[config.mk]
export PLATFORM = asap7
export DESIGN_NAME = hex_editor
export DESIGN_NICKNAME = d
export VERILOG_FILES = /design/src/rtl/hex_editor_pkg.sv /design/src/rtl/btn_debounce.sv /design/src/rtl/hex_editor.sv
export SDC_FILE = /design/constraint.sdc
export NUM_CORES = 1
export LEC_CHECK = 0
export ABC_AREA = 1
export CAP_MARGIN = 20
export CORE_ASPECT_RATIO = 1.5
export CORE_MARGIN = 0.75
export CORE_UTILIZATION = 65
export CORNER = TC
export CTS_BUF_LIST = BUFx4_ASAP7_75t_R BUFx8_ASAP7_75t_R
export CTS_CLUSTER_DIAMETER = 20
export CTS_CLUSTER_SIZE = 16
export DETAILED_ROUTE_END_ITERATION = 7
export DONT_BUFFER_PORTS = 1
export PLACE_DENSITY = 0.93
export SYNTH_ARGS = -nofsm -noshare
export SYNTH_HDL_FRONTEND = slang
export SYNTH_HIERARCHICAL = 1
export SYNTH_MINIMUM_KEEP_SIZE = 0
export SYNTH_SLANG_ARGS = --single-unit
export TNS_END_PERCENT = 100
[constraint.sdc]
# times in ps, capacitances in fF
create_clock -name clk -period 850 [get_ports clk]
set_input_delay 170 -clock clk [delete_from_list [all_inputs] [get_ports clk]]
set_output_delay 170 -clock clk [all_outputs]
set_load 5 [all_outputs]
[src/rtl/hex_editor_pkg.sv]
// hex_editor_pkg: shared types and constants for the hex editor.
//   state_t   : editor FSM state (IDLE / EDIT)
//   BTN_*     : bit index of each button in the debounced press vector
//   PRIO      : button indices, highest-priority action first
//   cnt_w     : counter width for a modulus, never below 1 bit
package hex_editor_pkg;

   typedef enum logic {
      IDLE = 1'b0,
      EDIT = 1'b1
   } state_t;

   localparam int BTN_MODE  = 0;
   localparam int BTN_LEFT  = 1;
   localparam int BTN_RIGHT = 2;
   localparam int BTN_UP    = 3;
   localparam int BTN_DOWN  = 4;
   localparam int BTN_PT    = 5;
   localparam int NUM_BTN   = 6;

   // When several presses land in one cycle only the first listed one acts.
   localparam int PRIO [NUM_BTN] = '{BTN_MODE, BTN_UP, BTN_DOWN,
                                     BTN_LEFT, BTN_RIGHT, BTN_PT};

   function automatic int cnt_w(input int n);
      return (n > 1) ? $clog2(n) : 1;
   endfunction

endpackage

[src/rtl/btn_debounce.sv]
// btn_debounce: synchronises one raw push-button, debounces it and emits a
// one-cycle pulse on each accepted press (release produces nothing).
//   clk   : system clock
//   rst   : asynchronous active-low reset
//   raw   : asynchronous button input
//   level : debounced button level
//   press : registered 1-cycle pulse on a debounced rising edge
module btn_debounce
   import hex_editor_pkg::*;
#(
   parameter int CYCLES = 1000000
) (
   input  logic clk,
   input  logic rst,
   input  logic raw,
   output logic level,
   output logic press
);

   localparam int CW = cnt_w(CYCLES);

   logic          s1, s2;
   logic          level_q;
   logic [CW-1:0] cnt;

   // cnt counts consecutive synced samples that disagree with the accepted
   // level; any agreeing sample (i.e. a bounce back) restarts it.
   always_ff @(posedge clk or negedge rst) begin
      if (!rst) begin
         s1      <= 1'b0;
         s2      <= 1'b0;
         level   <= 1'b0;
         level_q <= 1'b0;
         press   <= 1'b0;
         cnt     <= '0;
      end else begin
         s1      <= raw;
         s2      <= s1;
         level_q <= level;
         press   <= level & ~level_q;
         if (s2 == level) begin
            cnt <= '0;
         end else if (cnt == CW'(CYCLES - 1)) begin
            level <= s2;
            cnt   <= '0;
         end else begin
            cnt <= cnt + 1'b1;
         end
      end
   end

endmodule

[src/rtl/hex_editor.sv]
// hex_editor: turns six raw buttons into edits of a 4-digit hex value with
// per-digit decimal points; the selected digit blinks while editing.
//   clk, rst                : clock, asynchronous active-low reset
//   btn_mode/left/right/up/down/pt : raw push-buttons
//   hexs      : 4 nibbles, nibble 3 is the leftmost digit
//   points    : decimal point per digit, 1 = lit
//   LEs       : blank per digit, 1 = blanked (blink of selected digit)
//   edit_mode : 1 while editing
//   sel       : selected digit index
module hex_editor
   import hex_editor_pkg::*;
#(
   parameter int DEBOUNCE_CYCLES = 1000000,
   parameter int BLINK_CYCLES    = 25000000
) (
   input  logic        clk,
   input  logic        rst,
   input  logic        btn_mode,
   input  logic        btn_left,
   input  logic        btn_right,
   input  logic        btn_up,
   input  logic        btn_down,
   input  logic        btn_pt,
   output logic [15:0] hexs,
   output logic [3:0]  points,
   output logic [3:0]  LEs,
   output logic        edit_mode,
   output logic [1:0]  sel
);

   localparam int BW = cnt_w(BLINK_CYCLES);

   logic [NUM_BTN-1:0] raw;
   logic [NUM_BTN-1:0] press;
   // Edits act only on press pulses; the held levels are not needed here.
   logic [NUM_BTN-1:0] lvl_unused;

   assign raw[BTN_MODE]  = btn_mode;
   assign raw[BTN_LEFT]  = btn_left;
   assign raw[BTN_RIGHT] = btn_right;
   assign raw[BTN_UP]    = btn_up;
   assign raw[BTN_DOWN]  = btn_down;
   assign raw[BTN_PT]    = btn_pt;

   for (genvar g = 0; g < NUM_BTN; g++) begin : g_btn
      btn_debounce #(.CYCLES(DEBOUNCE_CYCLES)) u_db (
         .clk   (clk),
         .rst   (rst),
         .raw   (raw[g]),
         .level (lvl_unused[g]),
         .press (press[g])
      );
   end

   state_t        state, state_n;
   logic [15:0]   hexs_n;
   logic [3:0]    points_n, les_n;
   logic [1:0]    sel_n;
   logic [BW-1:0] bcnt, bcnt_n;
   logic          phase, phase_n;
   logic [NUM_BTN-1:0] act;
   logic [3:0]    nib;

   always_ff @(posedge clk or negedge rst) begin
      if (!rst) begin
         state  <= IDLE;
         hexs   <= '0;
         points <= '0;
         LEs    <= '0;
         sel    <= '0;
         bcnt   <= '0;
         phase  <= 1'b0;
      end else begin
         state  <= state_n;
         hexs   <= hexs_n;
         points <= points_n;
         LEs    <= les_n;
         sel    <= sel_n;
         bcnt   <= bcnt_n;
         phase  <= phase_n;
      end
   end

   assign edit_mode = (state == EDIT);

   always_comb begin
      state_n  = state;
      hexs_n   = hexs;
      points_n = points;
      sel_n    = sel;
      bcnt_n   = bcnt;
      phase_n  = phase;
      act      = '0;
      nib      = hexs[{sel, 2'b00} +: 4];

      // One-hot of the single winning press this cycle.
      for (int i = 0; i < NUM_BTN; i++) begin
         if (press[PRIO[i]] && (act == '0)) act[PRIO[i]] = 1'b1;
      end

      case (state)
         IDLE: begin
            bcnt_n  = '0;
            phase_n = 1'b0;
            if (act[BTN_MODE]) state_n = EDIT;
         end
         EDIT: begin
            if (bcnt == BW'(BLINK_CYCLES - 1)) begin
               bcnt_n  = '0;
               phase_n = ~phase;
            end else begin
               bcnt_n = bcnt + 1'b1;
            end
            if (act[BTN_MODE]) begin
               state_n = IDLE;
               bcnt_n  = '0;
               phase_n = 1'b0;
            end else if (act[BTN_UP]) begin
               hexs_n[{sel, 2'b00} +: 4] = nib + 4'd1;
            end else if (act[BTN_DOWN]) begin
               hexs_n[{sel, 2'b00} +: 4] = nib - 4'd1;
            end else if (act[BTN_LEFT]) begin
               sel_n = sel + 2'd1;
            end else if (act[BTN_RIGHT]) begin
               sel_n = sel - 2'd1;
            end else if (act[BTN_PT]) begin
               points_n[sel] = ~points[sel];
            end
         end
         default: state_n = IDLE;
      endcase

      // Built from next-state values so the blink follows a sel move in the
      // same cycle, without restarting the phase.
      les_n = (state_n == EDIT) ? (4'(phase_n) << sel_n) : 4'b0000;
   end

endmodule

==> flow_summary.json, run 1 <==
{
  "drt_iter0_markers": 228,
  "max_freq_ghz": 2.194,
  "num_antenna_cells": 0,
  "dieArea_um2": 328.8,
  "cts_resized": 0,
  "synth_top_area_share": 0.4294,
  "crit_path_start_kind": "flop",
  "async_reset_ff_frac": 1.000,
  "die_y_um": 21.84,
  "setup_viol": 0,
  "power_uw": 337.6,
  "insertion_delay_ps": 90,
  "drcViolationCount": 0,
  "powerDensity_nw_per_um2": 1742,
  "synth_top_area_cell": "DFFASRHQNx1",
  "fin_worst_skew_ps": 6.735,
  "required_ps": 680,
  "fin_crit_ps": 455.8,
  "critPathArrivalTime_ps": 286,
  "worst_slack_ps": 394.2,
  "cap_violations": 0,
  "vdd_drop_max_mv": 0.9418,
  "hold_slack_ps": 45.68,
  "yosysSeqAreaShare": 0.4294,
  "place_ws_ps": 458.1,
  "hold_buffers": 0,
  "p_int_uw": 229.5,
  "max_slew_margin": 0.1271,
  "cp_slowest_cell": "DFFASRHQNx1",
  "reg2reg_slack_ps": 453,
  "slew_viol_final": 0,
  "cts_setup_buffers": 0,
  "nets": 1464,
  "power_frac_clock": 0.442,
  "hold_violations": 0,
  "reg2regPathDepth": 7,
  "hold_path_class": "flop to flop",
  "cp_top_family": "flip-flops",
  "power_switching_uw": 108.0,
  "status": "finished clean",
  "portBuffers": 0,
  "clock_sinks": 203,
  "wl_um": 2696,
  "dpl_cell_area_um2": 190.5,
  "critical_path_class": "flop to primary output",
  "min_period_over_period": 0.5362,
  "grt_max_degree": 204,
  "vias": 10620,
  "r2r-end": "LEs[3]",
  "slowest_delay_ps": 133,
  "crit_buf_inv": 1,
  "grtUsageTotal": 0.1029,
  "hpwl_um": 2043,
  "ioPinCount": 35,
  "critPathCaptureType": "primary output",
  "fillers": 1337,
  "worstHoldPathCells": 1,
  "cts_buffers": 16,
  "cts_tree": "done",
  "cts_buffer_depth": 3,
  "syn_avg_cell_area_um2": 0.1431,
  "seqPwrFrac": 0.488,
  "antenna_left": 0,
  "cts_htree_levels": 1,
  "p_leak_nw": 122.7,
  "globalplace.congestion": 0.5772,
  "cts.clk_slew.worst_paths_ps": 20,
  "finalInstanceArea_um2": 193.8,
  "gr-total-overflow": 0,
  "swShare": 0.3199,
  "synthTopCellsByArea": "DFFASRHQNx1 43%, NOR2x1 9.4%, NAND2x1 6.2%",
  "rows": 75,
  "layout-drive-gt1-share": 0.1559,
  "via_per_inst": 6.613,
  "hold_start": "g_btn[1].u_db/s1",
  "finalSetupTns_ps": 0,
  "hold_end": "g_btn[1].u_db/s2",
  "cts_root_buf": "BUFx4",
  "grt_pass1_wl_um": 4660,
  "netlist_area_um2": 179.2,
  "die_w_um": 15.06,
  "core_area_um2": 273.4,
  "initial_core_util": 0.6555,
  "path_max_fanout": 16,
  "syn_to_final_growth_pct": 8.136,
  "ys_types": 37,
  "worstPathCellList": "INVx3",
  "postSynthCellCount": 1252,
  "ys.flop_type": "DFFASRHQNx1",
  "ys_ff_latch": 203,
  "synth_warnings": 38,
  "power_frac_comb": 0.070,
  "grt_pass1_vias": 10430,
  "worst_pin_slew_ps": 279.3,
  "r2r_start": "sel[1]",
  "drtPass1Iterations": 4,
  "rsz0062_at_grt": "false",
  "wl_per_cell_um": 1.679
}
## cell usage in the layout, fill, tap and decap left out, types with 2 or more instances in the layout
cell type,synthesis,routed
DFFASRHQNx1,203,203
TIEHIx1,7,203
NOR2x1,192,192
INVx1,191,191
NAND2x1,128,128
OAI21x1,74,74
AOI21x1,65,65
AND3x1,52,52
AND2x2,49,49
NAND3x1,41,41
AO21x1,40,40
NOR2x2,33,33
NAND2x2,32,32
OA21x2,31,31
NOR3x1,26,26
XOR2x2,14,14
BUFx8,0,14
XNOR2x2,11,11
NOR3x2,9,9
AND3x4,6,6
OR2x2,6,6
OR2x4,6,6
AND4x1,5,5
OA22x2,3,3
BUFx4,0,3
INVx2,2,2
AND2x4,2,2
AND5x1,2,2
OR3x1,2,2
AO22x1,2,2
AOI221x1,2,2
## worst max-delay path by stage
stage               slack (ps)  cells after the start      end    start
global route               381                      1   sel[0]   sel[0]
floorplan                  552                      9  bcnt[1]  bcnt[0]
detailed placement         458                      7   LEs[3]   sel[1]
finish                     394                      1   sel[0]   sel[0]
CTS                        394                      1   sel[0]   sel[0]
global placement           461                      7   LEs[3]   sel[1]
## flip-flops by register name, indices dropped and copies added, names as in the netlist, 2 cells and up
name / cells
g_btn.u_db/press: 6
bcnt: 25
g_btn.u_db/cnt: 120
LEs: 4
sel: 2
g_btn.u_db/s2: 6
g_btn.u_db/level: 6
hexs: 16
g_btn.u_db/s1: 6
points: 4
g_btn.u_db/level_q: 6
## Yosys cell counts, types with 11 or more instances
library cell	instances
XOR2x2	14
OAI21x1	74
AND3x1	52
AO21x1	40
NAND2x2	32
INVx1	191
AND2x2	49
NOR2x1	192
NAND3x1	41
NOR3x1	26
OA21x2	31
NOR2x2	33
NAND2x1	128
XNOR2x2	11
DFFASRHQNx1	203
AOI21x1	65
## cells by family (layout without fill, tap and decap cells)
kind of cell    after synthesis  count (layout)  synth area share
buf+inv                     206             214           0.05736
compound gates              218             218            0.1345
other cells                   7             203          0.001709
xor+xnor                     25              25           0.02237
simple gates                593             593            0.3546
flops                       203             203            0.4294
## stage by stage
stage               utilization  cells
floorplan                     -   1448
global placement         0.6969   1587
detailed placement       0.6969   1587
CTS                      0.7073   1605
global route             0.7089   1606
finish                   0.7089   1606
## power by group through the flow
stage / Clock, mW / Combinational, mW / Sequential (mW)
2_1_floorplan: 0 / 0.0170 / 0.169
3_3_place_gp: 0 / 0.0181 / 0.169
3_5_place_dp: 0 / 0.0183 / 0.170
4_1_cts: 0.151 / 0.0183 / 0.165
5_1_grt: 0.159 / 0.0253 / 0.165
6_report: 0.149 / 0.0236 / 0.165
## final cells by class
class                   count  area, µm²  area share
well taps                 150      4.374     0.02257
clock buffers              17      2.756     0.01422
tie cells                 203      8.879     0.04582
multi-input cells         836      91.66      0.4730
clock inverters             1    0.08748   0.0004514
flip-flops and latches    203      76.95      0.3971
inverters                 194      8.544     0.04409
repair buffers              2     0.5249    0.002709
## routing by layer
metal	wire (µm)	vias up	GRT usage
M2	844	6015	0.2149
M1	-	4121	-
M5	47	0	0.01737
M4	214	41	0.01612
M3	1589	443	0.2475
M7	0	-	0
M6	0	0	0
No activity file was read; power rests on OpenSTA's default activity.
==> inputs of run 2 (changes only) <==
--- a/config.mk
+++ b/config.mk
@@ -5,18 +5,18 @@
 export SDC_FILE = /design/constraint.sdc
 export NUM_CORES = 1
 export LEC_CHECK = 0
-export ABC_AREA = 1
+export ABC_AREA = 0
 export CAP_MARGIN = 20
 export CORE_ASPECT_RATIO = 1.5
 export CORE_MARGIN = 0.75
-export CORE_UTILIZATION = 65
+export CORE_UTILIZATION = 59
 export CORNER = TC
 export CTS_BUF_LIST = BUFx4_ASAP7_75t_R BUFx8_ASAP7_75t_R
 export CTS_CLUSTER_DIAMETER = 20
 export CTS_CLUSTER_SIZE = 16
 export DETAILED_ROUTE_END_ITERATION = 7
 export DONT_BUFFER_PORTS = 1
-export PLACE_DENSITY = 0.93
+export PLACE_DENSITY = 0.89
 export SYNTH_ARGS = -nofsm -noshare
 export SYNTH_HDL_FRONTEND = slang
 export SYNTH_HIERARCHICAL = 1
==> constraint.sdc (replaced) <==
# times in ps, capacitances in fF
create_clock -name clk -period 370 [get_ports clk]
set_input_delay 74 -clock clk [delete_from_list [all_inputs] [get_ports clk]]
set_output_delay 74 -clock clk [all_outputs]
set_load 5 [all_outputs]
==> flow_summary.json, run 2 <==
{
  "die_w_um": 14.55,
  "rows": 72,
  "cp_slowest_cell": "DFFASRHQNx1",
  "reg.largest.list": "g_btn.u_db/cnt: 120 flops, bcnt: 25 flops, hexs: 16 flops",
  "vdd_drop_max_mv": 1.790,
  "dpl_cell_area_um2": 161.1,
  "drtPass1Iterations": 4,
  "finalSetupTns_ps": 0,
  "yosysSeqAreaShare": 0.5104,
  "syn_to_final_growth_pct": 10.68,
  "grt_pass1_wl_um": 4026,
  "hpwl_um": 1657,
  "synth_most_common_cell": "DFFASRHQNx1",
  "powerDensity_nw_per_um2": 4639,
  "setup_viol": 0,
  "max_freq_ghz": 2.909,
  "wl_per_cell_um": 1.760,
  "critPathCaptureType": "flop",
  "num_antenna_cells": 0,
  "p_leak_nw": 113.6,
  "required_ps": 440,
  "slew_viol_final": 0,
  "layout-drive-gt1-share": 0.2018,
  "synth_warnings": 38,
  "antenna_left": 0,
  "m2_length_um": 791,
  "layout_common_cells": "203 x DFFASRHQNx1, 203 x TIEHIx1, 150 x INVx1",
  "finalInstanceArea_um2": 166.9,
  "status": "finished clean",
  "worstPathCellList": "OR5x1 -> OR4x1 -> OR3x1 -> OR4x1 -> XOR2x2 -> AND2x4",
  "fin_worst_skew_ps": 6.957,
  "path_max_fanout": 5,
  "netlist_area_um2": 150.8,
  "cp_top_family": "simple AND/OR/NAND/NOR gates",
  "rsz0062_at_grt": "false",
  "cts_tree": "done",
  "cp_common_cell": "OR4x1",
  "top_register": "g_btn.u_db/cnt",
  "die_y_um": 21.08,
  "hold_slack_ps": 9.050,
  "portBuffers": 0,
  "ys_ff_latch": 203,
  "synth_top_area_share": 0.5104,
  "syn_avg_cell_area_um2": 0.1500,
  "max_slew_margin": 0.5715,
  "worst_slack_ps": 26.26,
  "dr_wl_m4_um": 214,
  "fin_crit_ps": 343.7,
  "drt_iter0_markers": 359,
  "globalplace.congestion": 0.5675,
  "core_area_um2": 253.0,
  "hold_violations": 0,
  "power_uw": 774.1,
  "ioPinCount": 35,
  "synth_top_area_cell": "DFFASRHQNx1",
  "async_reset_ff_frac": 1.000,
  "cts_buffers": 16,
  "grtUsageTotal": 0.09591,
  "cts_buffer_depth": 3,
  "crit_buf_inv": 0,
  "synth_common_cells": "203 x DFFASRHQNx1, 150 x INVx1, 97 x AND3x1, 61 x OR3x1, 57 x OR4x1",
  "via_per_inst": 7.180,
  "ys_types": 30,
  "dr_wl_m3_um": 1363,
  "wl_um": 2408,
  "slowest_delay_ps": 71,
  "gr-total-overflow": 0,
  "cts.clk_slew.worst_paths_ps": 20,
  "cts_root_buf": "BUFx4",
  "vias": 9822,
  "insertion_delay_ps": 91,
  "hold_path_class": "input pin to async pin",
  "critical_path_class": "flop to flop",
  "critPathArrivalTime_ps": 413,
  "dieArea_um2": 306.7,
  "grt_pass1_vias": 9023,
  "crit_path_start_kind": "flop",
  "synthTopCellsByArea": "DFFASRHQNx1 51%, AND3x1 5.6%, INVx1 4.4%",
  "drcViolationCount": 0,
  "place_ws_ps": 34.90,
  "initial_core_util": 0.5960,
  "worst_pin_slew_ps": 137.1,
  "grt_max_degree": 204,
  "min_period_over_period": 0.9290,
  "cap_violations": 0,
  "cts_htree_levels": 1,
  "largest_reg_flops": 120,
  "nets": 1232,
  "clock_sinks": 203,
  "postSynthCellCount": 1005,
  "ys.flop_type": "DFFASRHQNx1"
}
[run 2: cell types whose count changed after synthesis, moves of 33 or more]
cell     before  now
NAND3x1      41    0
NOR2x2       33    0
NAND2x1     128   56
INVx1       191  150
OR2x2         6   46
AOI21x1      65   12
OR4x1         1   57
AND3x1       52   97
NOR2x1      192   17
OR3x1         2   61
[run 2: cell type report]
cell class	instances	area (µm²)
tie cells	203	8.879
clock buffers	17	2.756
flip-flops and latches	203	76.95
fillers	1228	86.12
multi-input cells	615	63.89
well taps	144	4.199
inverters	150	6.561
repair buffers	35	3.543
clock inverters	1	0.08748
[run 2: what timing repair did]
action / in CTS / in global routing
endpoints found under the hold margin: 209 / 27
setup endpoints to repair: 0 / 1
setup buffers: 0 / 4
hold buffers: 19 / 3
[run 2: per-layer routing]
layer  up-vias  GRT usage  share of wire
M7           -          0              0
M6           0          0              0
M5           0    0.01595          0.016
M4          46    0.01638          0.089
M3         589     0.2238           0.57
M2        5545     0.2079           0.33
M1        3642          -              -
[run 2: through the flow]
step           cells  utilization
6_report        1368       0.6596
5_1_grt         1368       0.6596
4_1_cts         1359       0.6539
3_5_place_dp    1322       0.6368
3_3_place_gp    1322       0.6368
2_1_floorplan   1201            -
[run 2: worst paths after layout]
| kind | startpoint | end | slack (ps) | cells after the start |
|---|---|---|---|---|
| max in group asynchronous | rst | g_btn[3].u_db/cnt[19] | 206 | 5 |
| min in group clk | btn_down | g_btn[4].u_db/s1 | 17 | 3 |
| max reg2reg | bcnt[2] | bcnt[21] | 26 | 6 |
| min | rst | g_btn[1].u_db/cnt[13] | 9 | 3 |
| min reg2reg | g_btn[3].u_db/s1 | g_btn[3].u_db/s2 | 42 | 1 |
| max | bcnt[2] | bcnt[21] | 26 | 6 |
[run 2: report_power, final]
part | internal (mW) | switching [mW]
Combinational | 0.0174 | 0.0384
Clock | 0.145 | 0.194
Sequential | 0.372 | 0.00747
[run 2: tightest hold or removal path: stages]
cell	delay, ps
BUFx2	13
BUFx2	16
BUFx8	24
[run 2: kinds of logic after synthesis]
logic type,Yosys count,share of synthesized area
buffers and inverters,180,0.06382
DFF,203,0.5104
AOI/OAI and AO/OA,116,0.08916
and+or+nand+nor,450,0.2825
xor gates and xnor gates,49,0.05212
other,7,0.002031
